File: src/rtl/fft_seq_pkg.sv
// Shared types and constants for the FFT frame sequencer.
// Holds the per-bank state encoding, the input FSM encoding, the shortest
// legal frame length (log2) and the width of the status counters.
package fft_seq_pkg;

   typedef enum logic [2:0] {
      B_FREE,
      B_FILL,
      B_FULL,
      B_BUSY,
      B_DONE
   } bank_state_t;

   typedef enum logic [1:0] {
      IN_IDLE,
      IN_FILL,
      IN_WAIT
   } in_state_t;

   localparam int MIN_FFT_N = 2;
   localparam int CNT_W     = 16;

endpackage

File: src/rtl/fft_seq_bitrev_counter.sv
// Sample counter with a bit-reversed view over a runtime length of len_n bits.
// Latency: iter/last are combinational from the count; count updates on the clock edge.
// Backpressure: none; advances only when inc is high, wraps to 0 after the last sample.
// Ports: clk, rst (sync, active-high), clr (restart at 0), inc (count one sample),
//        len_n (log2 frame length), iter (bit-reversed count, zero-extended), last.
module fft_seq_bitrev_counter
   import fft_seq_pkg::*;
#(
   parameter int MAX_N = 10
) (
   input  logic             clk,
   input  logic             rst,
   input  logic             clr,
   input  logic             inc,
   input  logic [3:0]       len_n,
   output logic [MAX_N-1:0] iter,
   output logic             last
);

   logic [MAX_N-1:0] cnt;
   logic [MAX_N-1:0] rev;
   logic [MAX_N:0]   cnt_p1;

   // Reversing all MAX_N bits puts the live low bits at the top; shifting down
   // by (MAX_N - len_n) leaves the len_n-bit reversal with zeros above it.
   assign rev    = {<<{cnt}};
   assign iter   = rev >> (4'(MAX_N) - len_n);

   // One extra bit so the full-length frame does not overflow the compare.
   assign cnt_p1 = {1'b0, cnt} + (MAX_N+1)'(1);
   assign last   = (cnt_p1 >> len_n) == (MAX_N+1)'(1);

   always_ff @(posedge clk) begin
      if (rst || clr) begin
         cnt <= '0;
      end else if (inc) begin
         cnt <= last ? '0 : cnt_p1[MAX_N-1:0];
      end
   end

endmodule

File: src/rtl/fft_frame_sequencer.sv
// Double-buffered frame sequencer: fills two RAM banks in bit-reversed order and
// hands full banks to an FFT engine. Writes are same-cycle; eng_start and frame_done
// are registered one cycle after the triggering event. Backpressure via in_ready;
// with FFT_SEQ_DROP_EN defined, in_ready stays high and unfillable samples are dropped.
// Ports: cfg_fft_n/autorun/run/fin control; in_* sample stream; wact/wbank/wa/wdw RAM
//        write port; eng_* engine handshake; frame_done/done_bank/drop_cnt status.
module fft_frame_sequencer
   import fft_seq_pkg::*;
#(
   parameter int MAX_FFT_N = 10,
   parameter int FFT_DW    = 16,
   parameter int BW_W      = $clog2(FFT_DW) + 1
) (
   input  logic                     clk,
   input  logic                     rst,
   input  logic [3:0]               cfg_fft_n,
   input  logic                     autorun,
   input  logic                     run,
   input  logic                     fin,
   input  logic                     in_valid,
   output logic                     in_ready,
   input  logic signed [FFT_DW-1:0] in_real,
   input  logic signed [FFT_DW-1:0] in_imag,
   output logic                     wact,
   output logic                     wbank,
   output logic [MAX_FFT_N-1:0]     wa,
   output logic [2*FFT_DW-1:0]      wdw,
   output logic                     eng_start,
   output logic                     eng_bank,
   output logic [3:0]               eng_len_n,
   output logic [BW_W-1:0]          eng_bfp_bw,
   input  logic                     eng_done,
   output logic                     frame_done,
   output logic                     done_bank,
   output logic [15:0]              drop_cnt
);

   localparam logic [3:0] MAX_N4 = 4'(MAX_FFT_N);
   localparam logic [3:0] MIN_N4 = 4'(MIN_FFT_N);

   bank_state_t      bank_st  [2];
   logic [3:0]       bank_len [2];
   logic [BW_W-1:0]  bank_bw  [2];
   in_state_t        in_st;

   logic             fill_bank, fill_first, older, eng_busy;
   logic [3:0]       eff_n, len_use;
   logic             accept, cnt_clr, cnt_last;
   logic [MAX_FFT_N-1:0] cnt_iter;
   logic [BW_W-1:0]  bw_re, bw_im, samp_bw, bw_new;
   logic [1:0]       is_full, is_done, free_now;
   logic             fin_rel, rel_bank, dispatch, disp_bank, done_ok, new_bank;

   // Significant bits of a two's-complement value: one above the highest bit
   // that differs from the sign bit; 0 and -1 need just the sign bit.
   function automatic logic [BW_W-1:0] comp_bw(input logic [FFT_DW-1:0] x);
      logic [BW_W-1:0] r;
      r = BW_W'(1);
      for (int i = 0; i < FFT_DW - 1; i++) begin
         if (x[i] != x[FFT_DW-1]) r = BW_W'(i + 2);
      end
      return r;
   endfunction

   assign eff_n   = (cfg_fft_n < MIN_N4 || cfg_fft_n > MAX_N4) ? MAX_N4 : cfg_fft_n;
   // Length is captured on the first sample; later cfg changes are ignored.
   assign len_use = fill_first ? eff_n : bank_len[fill_bank];

   assign bw_re   = comp_bw(in_real);
   assign bw_im   = comp_bw(in_imag);
   assign samp_bw = (bw_re > bw_im) ? bw_re : bw_im;
   assign bw_new  = (samp_bw > bank_bw[fill_bank]) ? samp_bw : bank_bw[fill_bank];

   assign is_full  = {bank_st[1] == B_FULL, bank_st[0] == B_FULL};
   assign is_done  = {bank_st[1] == B_DONE, bank_st[0] == B_DONE};
   // 'older' names the bank that completed its fill first; it breaks ties when
   // both banks are FULL or both DONE.
   assign fin_rel   = fin && (|is_done);
   assign rel_bank  = (&is_done) ? older : is_done[1];
   // A bank being released this cycle counts as free so the input side can
   // claim it without waiting for the state register to show FREE.
   assign free_now  = {bank_st[1] == B_FREE || (fin_rel && rel_bank),
                       bank_st[0] == B_FREE || (fin_rel && !rel_bank)};
   assign new_bank  = !free_now[0];
   assign dispatch  = !eng_busy && (|is_full) && (autorun || run);
   assign disp_bank = (&is_full) ? older : is_full[1];
   assign done_ok   = eng_done && eng_busy && (bank_st[eng_bank] == B_BUSY);

`ifdef FFT_SEQ_DROP_EN
   logic [15:0] drop_r;
   assign in_ready = !rst;
   always_ff @(posedge clk) begin
      if (rst) begin
         drop_r <= '0;
      end else if (in_valid && in_st != IN_FILL && drop_r != 16'hFFFF) begin
         drop_r <= drop_r + 16'd1;
      end
   end
   assign drop_cnt = drop_r;
`else
   assign in_ready = !rst && (in_st == IN_FILL);
   assign drop_cnt = '0;
`endif

   assign accept  = in_valid && in_ready && (in_st == IN_FILL);
   assign cnt_clr = (in_st == IN_IDLE) && (|free_now);

   assign wact  = accept;
   assign wbank = accept && fill_bank;
   assign wa    = accept ? cnt_iter : '0;
   assign wdw   = accept ? {in_imag, in_real} : '0;

   fft_seq_bitrev_counter #(.MAX_N(MAX_FFT_N)) u_cnt (
      .clk   (clk),
      .rst   (rst),
      .clr   (cnt_clr),
      .inc   (accept),
      .len_n (len_use),
      .iter  (cnt_iter),
      .last  (cnt_last)
   );

   always_ff @(posedge clk) begin
      if (rst) begin
         in_st       <= IN_IDLE;
         bank_st[0]  <= B_FREE;
         bank_st[1]  <= B_FREE;
         bank_len[0] <= '0;
         bank_len[1] <= '0;
         bank_bw[0]  <= '0;
         bank_bw[1]  <= '0;
         fill_bank   <= 1'b0;
         fill_first  <= 1'b0;
         older       <= 1'b0;
         eng_busy    <= 1'b0;
         eng_start   <= 1'b0;
         eng_bank    <= 1'b0;
         eng_len_n   <= '0;
         eng_bfp_bw  <= '0;
         frame_done  <= 1'b0;
         done_bank   <= 1'b0;
      end else begin
         eng_start  <= 1'b0;
         frame_done <= 1'b0;

         if (fin_rel) bank_st[rel_bank] <= B_FREE;

         if (done_ok) begin
            bank_st[eng_bank] <= B_DONE;
            eng_busy          <= 1'b0;
            frame_done        <= 1'b1;
            done_bank         <= eng_bank;
         end

         if (dispatch) begin
            bank_st[disp_bank] <= B_BUSY;
            eng_busy           <= 1'b1;
            eng_start          <= 1'b1;
            eng_bank           <= disp_bank;
            eng_len_n          <= bank_len[disp_bank];
            eng_bfp_bw         <= bank_bw[disp_bank];
         end

         case (in_st)
            IN_IDLE: begin
               if (|free_now) begin
                  in_st             <= IN_FILL;
                  fill_bank         <= new_bank;
                  fill_first        <= 1'b1;
                  bank_st[new_bank] <= B_FILL;
                  bank_bw[new_bank] <= '0;
               end else begin
                  in_st <= IN_WAIT;
               end
            end
            IN_FILL: begin
               if (accept) begin
                  fill_first          <= 1'b0;
                  bank_len[fill_bank] <= len_use;
                  bank_bw[fill_bank]  <= bw_new;
                  if (cnt_last) begin
                     bank_st[fill_bank] <= B_FULL;
                     in_st              <= IN_IDLE;
                     older <= (bank_st[~fill_bank] inside {B_FULL, B_BUSY, B_DONE})
                              ? ~fill_bank : fill_bank;
                  end
               end
            end
            IN_WAIT: begin
               if (|free_now) in_st <= IN_IDLE;
            end
            default: in_st <= IN_IDLE;
         endcase
      end
   end

endmodule

File: config.mk
export PLATFORM = asap7
export DESIGN_NAME = fft_frame_sequencer
export DESIGN_NICKNAME = d
export VERILOG_FILES = /design/src/rtl/fft_seq_pkg.sv /design/src/rtl/fft_seq_bitrev_counter.sv /design/src/rtl/fft_frame_sequencer.sv
export SDC_FILE = /design/constraint.sdc
export NUM_CORES = 1
export LEC_CHECK = 0
export ABC_AREA = 1
export BUFFER_PORTS_ARGS = -buffer_cell BUFx2_ASAP7_75t_R
export CAP_MARGIN = 10
export CORE_ASPECT_RATIO = 1.5
export CORE_UTILIZATION = 50
export CORNER = TC
export DETAILED_ROUTE_END_ITERATION = 10
export GPL_TIMING_DRIVEN = 0
export PLACE_DENSITY = 0.79
export SYNTH_ARGS = -nofsm -noshare
export SYNTH_HDL_FRONTEND = slang
export SYNTH_SLANG_ARGS = --single-unit
File: constraint.sdc
# times in ps, capacitances in fF
create_clock -name clk -period 745 [get_ports clk]
set_input_delay 111.75 -clock clk [delete_from_list [all_inputs] [get_ports clk]]
set_output_delay 111.75 -clock clk [all_outputs]
set_load 0.5 [all_outputs]
======== Word level (Yosys, flattened, before mapping) ========
Memories as Yosys holds them, arrays and structs flattened. A register that Yosys moved wholly into a read port is not among the register bits.
Cells that the tools add are included.
cells by class
  bitwise operators ....................... 1
  shift operators ......................... 2
  reduce and logical (&&, ||, !) cells .... 43
  equal/unequal tests ..................... 45
  muxes and demuxes ....................... 101
  add/sub/neg operators ................... 2
  magnitude comparators ................... 4
operators with widths
  kind                                                                    count
  5-bit two-way mux                                                       32
  1-bit two-way mux                                                       51
  32-bit two-way mux                                                      1
  1-bit != test                                                           30
  10-bit two-way mux                                                      2
  3-bit by 2-bit equality test with 1-bit output, second input constant   5
  1-bit logical AND                                                       12
  2-bit two-way mux                                                       6
  3-bit two-way mux                                                       4
  4-bit two-way mux                                                       3
  3-bit OR reduction                                                      4
  10-bit by 1-bit adder with 11-bit output, second input constant         1
  11-bit by 1-bit equality test with 1-bit output, second input constant  1
  11-bit by 4-bit right shift with 11-bit output                          1
  5-bit greater-than comparator                                           2
  5-bit OR reduction                                                      2
  10-bit by 4-bit right shift with 10-bit output                          1
  3-bit equality test, second input constant                              3
  3-bit AND reduction                                                     3
  3-bit zero test                                                         2
  2-bit case mux with 3 select lines                                      1
  2-bit AND reduction                                                     3
  2-bit OR reduction                                                      3
  1-bit logical OR                                                        5
  14 further kinds                                                        20
storage, ports and cells
  output and inout bits ................... 74
  input bits .............................. 43
  memories kept ........................... 3
  memory bits (writable) .................. 24
  bits in registers ....................... 20
  logic and storage cells ................. 211
memories
  memory    words  bits a word  read ports  clocked after Yosys merged registers in  write ports  line                       text
  bank_bw   2      5            2           2                                        2            fft_frame_sequencer.sv:43  logic [BW_W-1:0] bank_bw [2];
  bank_len  2      4            2           2                                        2            fft_frame_sequencer.sv:42  logic [3:0] bank_len [2];
  bank_st   2      3            4           1                                        3            fft_frame_sequencer.sv:41  bank_state_t bank_st [2];

======== Depth between registers and ports, before layout ========
  word-level depth ........................ 21
  depth in mapped cells ................... 22
  depth with buffers taken out ............ 21

======== Hierarchy ========
Synthesis repeated with hierarchy kept, for this count alone.
unflattened totals
  cell total of the unflattened synthesis .. 810
  area total of the unflattened synthesis .. 87.757 um^2
modules (own cells, without submodules)
  module                  cells each  sequential area each (um^2)  area an instance (um^2)  instances
  fft_frame_sequencer     570         13.122                       61.892                   1
  fft_seq_bitrev_counter  240         2.916                        25.865                   1

======== Least setup slack after synthesis ========
OpenSTA, ideal clock, no wires.
  path type ............................... input port to output port
  start point ............................. in cfg_fft_n[2]
  end point ............................... out wa[1]
  data arrival time ....................... 440.8 ps
  slack ................................... 192.4 ps
  path buffers ............................ 1
  stages .................................. 14
  required time ........................... 633.2 ps
  cells stage by stage .................... INVx1 NAND2x1 AO21x1 NAND2x1 AND3x1 NOR2x1 BUFx2 NAND2x1 NAND2x1 INVx1 OAI22x1 AO21x1 AO21x1 OA21x2
on the way
  longest elaborated chain between the ends .. 7
  elaborated cells between the ends (all ways) .. 8
  those cells by class .................... 1 x add/sub; 2 x order compare; 1 x shift; 3 x mux; 1 x reduce/logical
ends and longest elaborated chain
  element                                                                                                 line                          text
  start, declared                                                                                         fft_frame_sequencer.sv:16     input logic [3:0] cfg_fft_n,
  4-bit by 2-bit less-than comparator with 1-bit output or 4-bit greater-than comparator (tied branches)  fft_frame_sequencer.sv:65     assign eff_n = (cfg_fft_n < MIN_N4 || cfg_fft_n > MAX_N4) ? MAX_N4 : cfg_fft_n;
  1-bit logical OR                                                                                        fft_frame_sequencer.sv:65
  4-bit two-way mux (*)                                                                                   fft_frame_sequencer.sv:65
  4-bit two-way mux (*)                                                                                   fft_frame_sequencer.sv:67     assign len_use = fill_first ? eff_n : bank_len[fill_bank];
  4-bit subtractor (*)                                                                                    fft_seq_bitrev_counter.sv:27  assign iter = rev >> (4'(MAX_N) - len_n);
  10-bit by 4-bit right shift with 10-bit output (*)                                                      fft_seq_bitrev_counter.sv:27
  10-bit two-way mux (*)                                                                                  fft_frame_sequencer.sv:110    assign wa = accept ? cnt_iter : '0;
  end, declared                                                                                           fft_frame_sequencer.sv:26     output logic [MAX_FFT_N-1:0] wa,
Every way passes the cells marked *; elsewhere a longest branch is shown, timed or not.

======== Worst setup path in the final report ========
Ends and elaborated chain as after synthesis.

==> results_dict.tcl <==
set metrics [dict create \
    initial_utilization 0.514 \
    min_to "in_st[1]$_SDFFE_PP0P_" \
    grtUsageTotal 0.0899 \
    final_common_cell "INVx1" \
    grt_pass1_wl_mm 2.58 \
    areaGrowthSynthToFinish_pct 15.3 \
    crit_required_ps 633 \
    grt_remaining_overflow 0 \
    clockBufferDepth 2 \
    fillers 917 \
    fin_area_um2 91.4 \
    tns_ps 0 \
    slew_violations 0 \
    hold_buffers 0 \
    die-width_um 12.3 \
    worstHoldPathCells 1 \
    grt_pass1_vias 6028 \
    avgRoutedWirePerCell_um 1.60 \
    n_antenna_cell 0 \
    clk_pin_slew_ps 32 \
    powerDensity_mw_per_mm2 4880 \
    async_flop_share 0 \
    syn_area_per_cell_um2 0.108 \
    dieArea_um2 214 \
    via_per_inst 6.18 \
    cp-end-kind "output pin" \
    fmax_mhz 1610 \
    critPathKind "in -> out" \
    pwr-share-seq 0.255 \
    p_sw_frac 0.486 \
    drc 0 \
    syn_inst 737 \
    power_frac_comb 0.639 \
    rr_worst_depth 17 \
    clkPwrFrac 0.106 \
    min_path_type "reg -> reg" \
    nNetsFinal 900 \
    cts_inserted_buffers 5 \
    place.gp.congestion 0.561 \
    cts_resized 0 \
    arrival_ps 511 \
    cts_setup_buffers 0 \
    setup_viol 0 \
    yosys_warnings 1 \
    r2r_end "bank_st[1][1]$_DFFE_PP_" \
    intPower_mw 0.230 \
    leakage_nw 81.1 \
    yosysUniqueCellTypes 37 \
    dpl_cell_area_um2 90.4 \
    yosys_most_used_dff "DFFHQNx1" \
    dp_slack_ps 123 \
    reg2reg_slack_ps 228 \
    cts_sinks 55 \
    fin_crit_ps 623 \
    min-delay-start "in_st[0]$_SDFFE_PP0P_" \
    die_y_um 17.4 \
    fin_ws_ps 122 \
    io_pins 117 \
    finalWirelength_mm 1.55 \
    critPathLaunch "cfg_fft_n[2]" \
    p_sw_mw 0.217 \
    drv_cap 0 \
    cts_tree "built" \
    worstPathMaxFanout 10 \
    clk_latency_ps 63 \
    cts_max_level 2 \
    final_cell_mix "INVx1 (132), BUFx2 (131), NOR2x1 (68)" \
    num_vias 5990 \
    layout-drive-gt1-share 0.302 \
    slew_headroom 0.736 \
    drt_first_pass_iters 4 \
    yosys_register_bits 55 \
    core_um2 154 \
    grt_max_degree 20 \
    ys_seq_area_frac 0.202 \
    antenna_left 0 \
    placementRows 56 \
    final.period_utilization 0.836 \
    vdd_drop_max_mv 2.49 \
    rsz0062_at_grt "false" \
    status "completed" \
    io_buffers 98 \
    worstMarginPinSlew_ps 84.4 \
    cts-root-buf "BUFx4" \
    skew_ps 4.94 \
    dp_hpwl_mm 1.36 \
    r2r-start "u_cnt.cnt[0]$_SDFFE_PP0P_" \
    hold_violations 0 \
    start_kind "primary input" \
    drtIter0Drc 81 \
    syn_area_um2 79.3 \
    total_power_mw 0.447 \
]
## cells by family (layout without fill, tap and decap cells)
kind of cell | after synthesis | after routing | synth area share
compound gates | 196 | 196 | 0.272
xor+xnor | 47 | 47 | 0.0961
buf+inv | 174 | 280 | 0.119
flops | 55 | 55 | 0.202
other cells | 1 | 16 | 0.000551
simple gates | 264 | 264 | 0.310
## power groups by stage
stage / Sequential [mW] / Clock [mW] / Combinational, mW
after floorplan: 0.116 / 0 / 0.247
after global placement: 0.118 / 0 / 0.284
after detailed placement: 0.118 / 0 / 0.286
after CTS: 0.114 / 0.0480 / 0.287
after global routing: 0.115 / 0.0502 / 0.300
final: 0.114 / 0.0475 / 0.285
## area by class of cell
class                      instances  area (um2)  area share
clock inverter                     3       0.554     0.00606
multi-input combinational        507        53.8       0.588
clock buffer                       5       0.510     0.00558
sequential                        55        16.0       0.175
timing repair buffer              98        7.14      0.0781
buffer                            39        3.46      0.0378
tap                              112        3.27      0.0357
tie                               16       0.700     0.00765
inverter                         135        5.96      0.0652
## state kept, by name (all words and copies together), names as in the netlist, 2 cells and up, named ones only
signal	count
bank_bw	10
u_cnt.cnt	10
bank_len	8
bank_st	6
eng_bfp_bw	5
eng_len_n	4
in_st	2
## cell usage after synthesis (all sizes together), types with 18 or more instances
cell type | number | area share
AND2 | 37 | 0.043
AND3 | 64 | 0.071
AO21 | 51 | 0.056
AOI21 | 47 | 0.069
BUF | 39 | 0.044
DFFHQN | 55 | 0.20
INV | 135 | 0.075
NAND2 | 69 | 0.080
NOR2 | 70 | 0.079
OA21 | 22 | 0.028
OAI21 | 44 | 0.065
XNOR2 | 18 | 0.037
XOR2 | 29 | 0.059
## worst max path at each step
stage / to / slack [ps] / cells past startpoint
after floorplan: wa[1] / 192 / 14
after detailed placement: wa[1] / 123 / 16
after global routing: wa[1] / 104 / 16
after global placement: wa[1] / 123 / 16
final: wa[1] / 122 / 16
after CTS: wa[1] / 122 / 16
## worst max-delay path, cell delays in order
cell and delay [ps]:
BUFx2 17, INVx1 12, NAND2x1 10, AO21x1 24
NAND2x1 14, AND3x1 32, NOR2x1 29, BUFx2 45
NAND2x1 29, NAND2x1 32, INVx1 48, NOR2x1 19
AO21x1 28, AO21x1 22, OA21x2 17, BUFx2 18
## stage by stage
stage	utilization	instances	hold WS (ps)
5_1_grt	0.593	970	62.1
3_3_place_gp	0.586	962	61.6
3_5_place_dp	0.586	962	60.5
6_report	0.593	970	59.1
2_1_floorplan	-	752	58.2
4_1_cts	0.593	970	58.0
## metal layers
metal	up-vias	track usage	wire [um]
M3	258	0.216	868
M2	3091	0.154	475
M4	44	0.0351	159
M1	2597	-	-
M5	0	0.0245	45
M6	0	0	0
M7	-	0	0
Note: power is estimated with default switching activity, not from simulation.
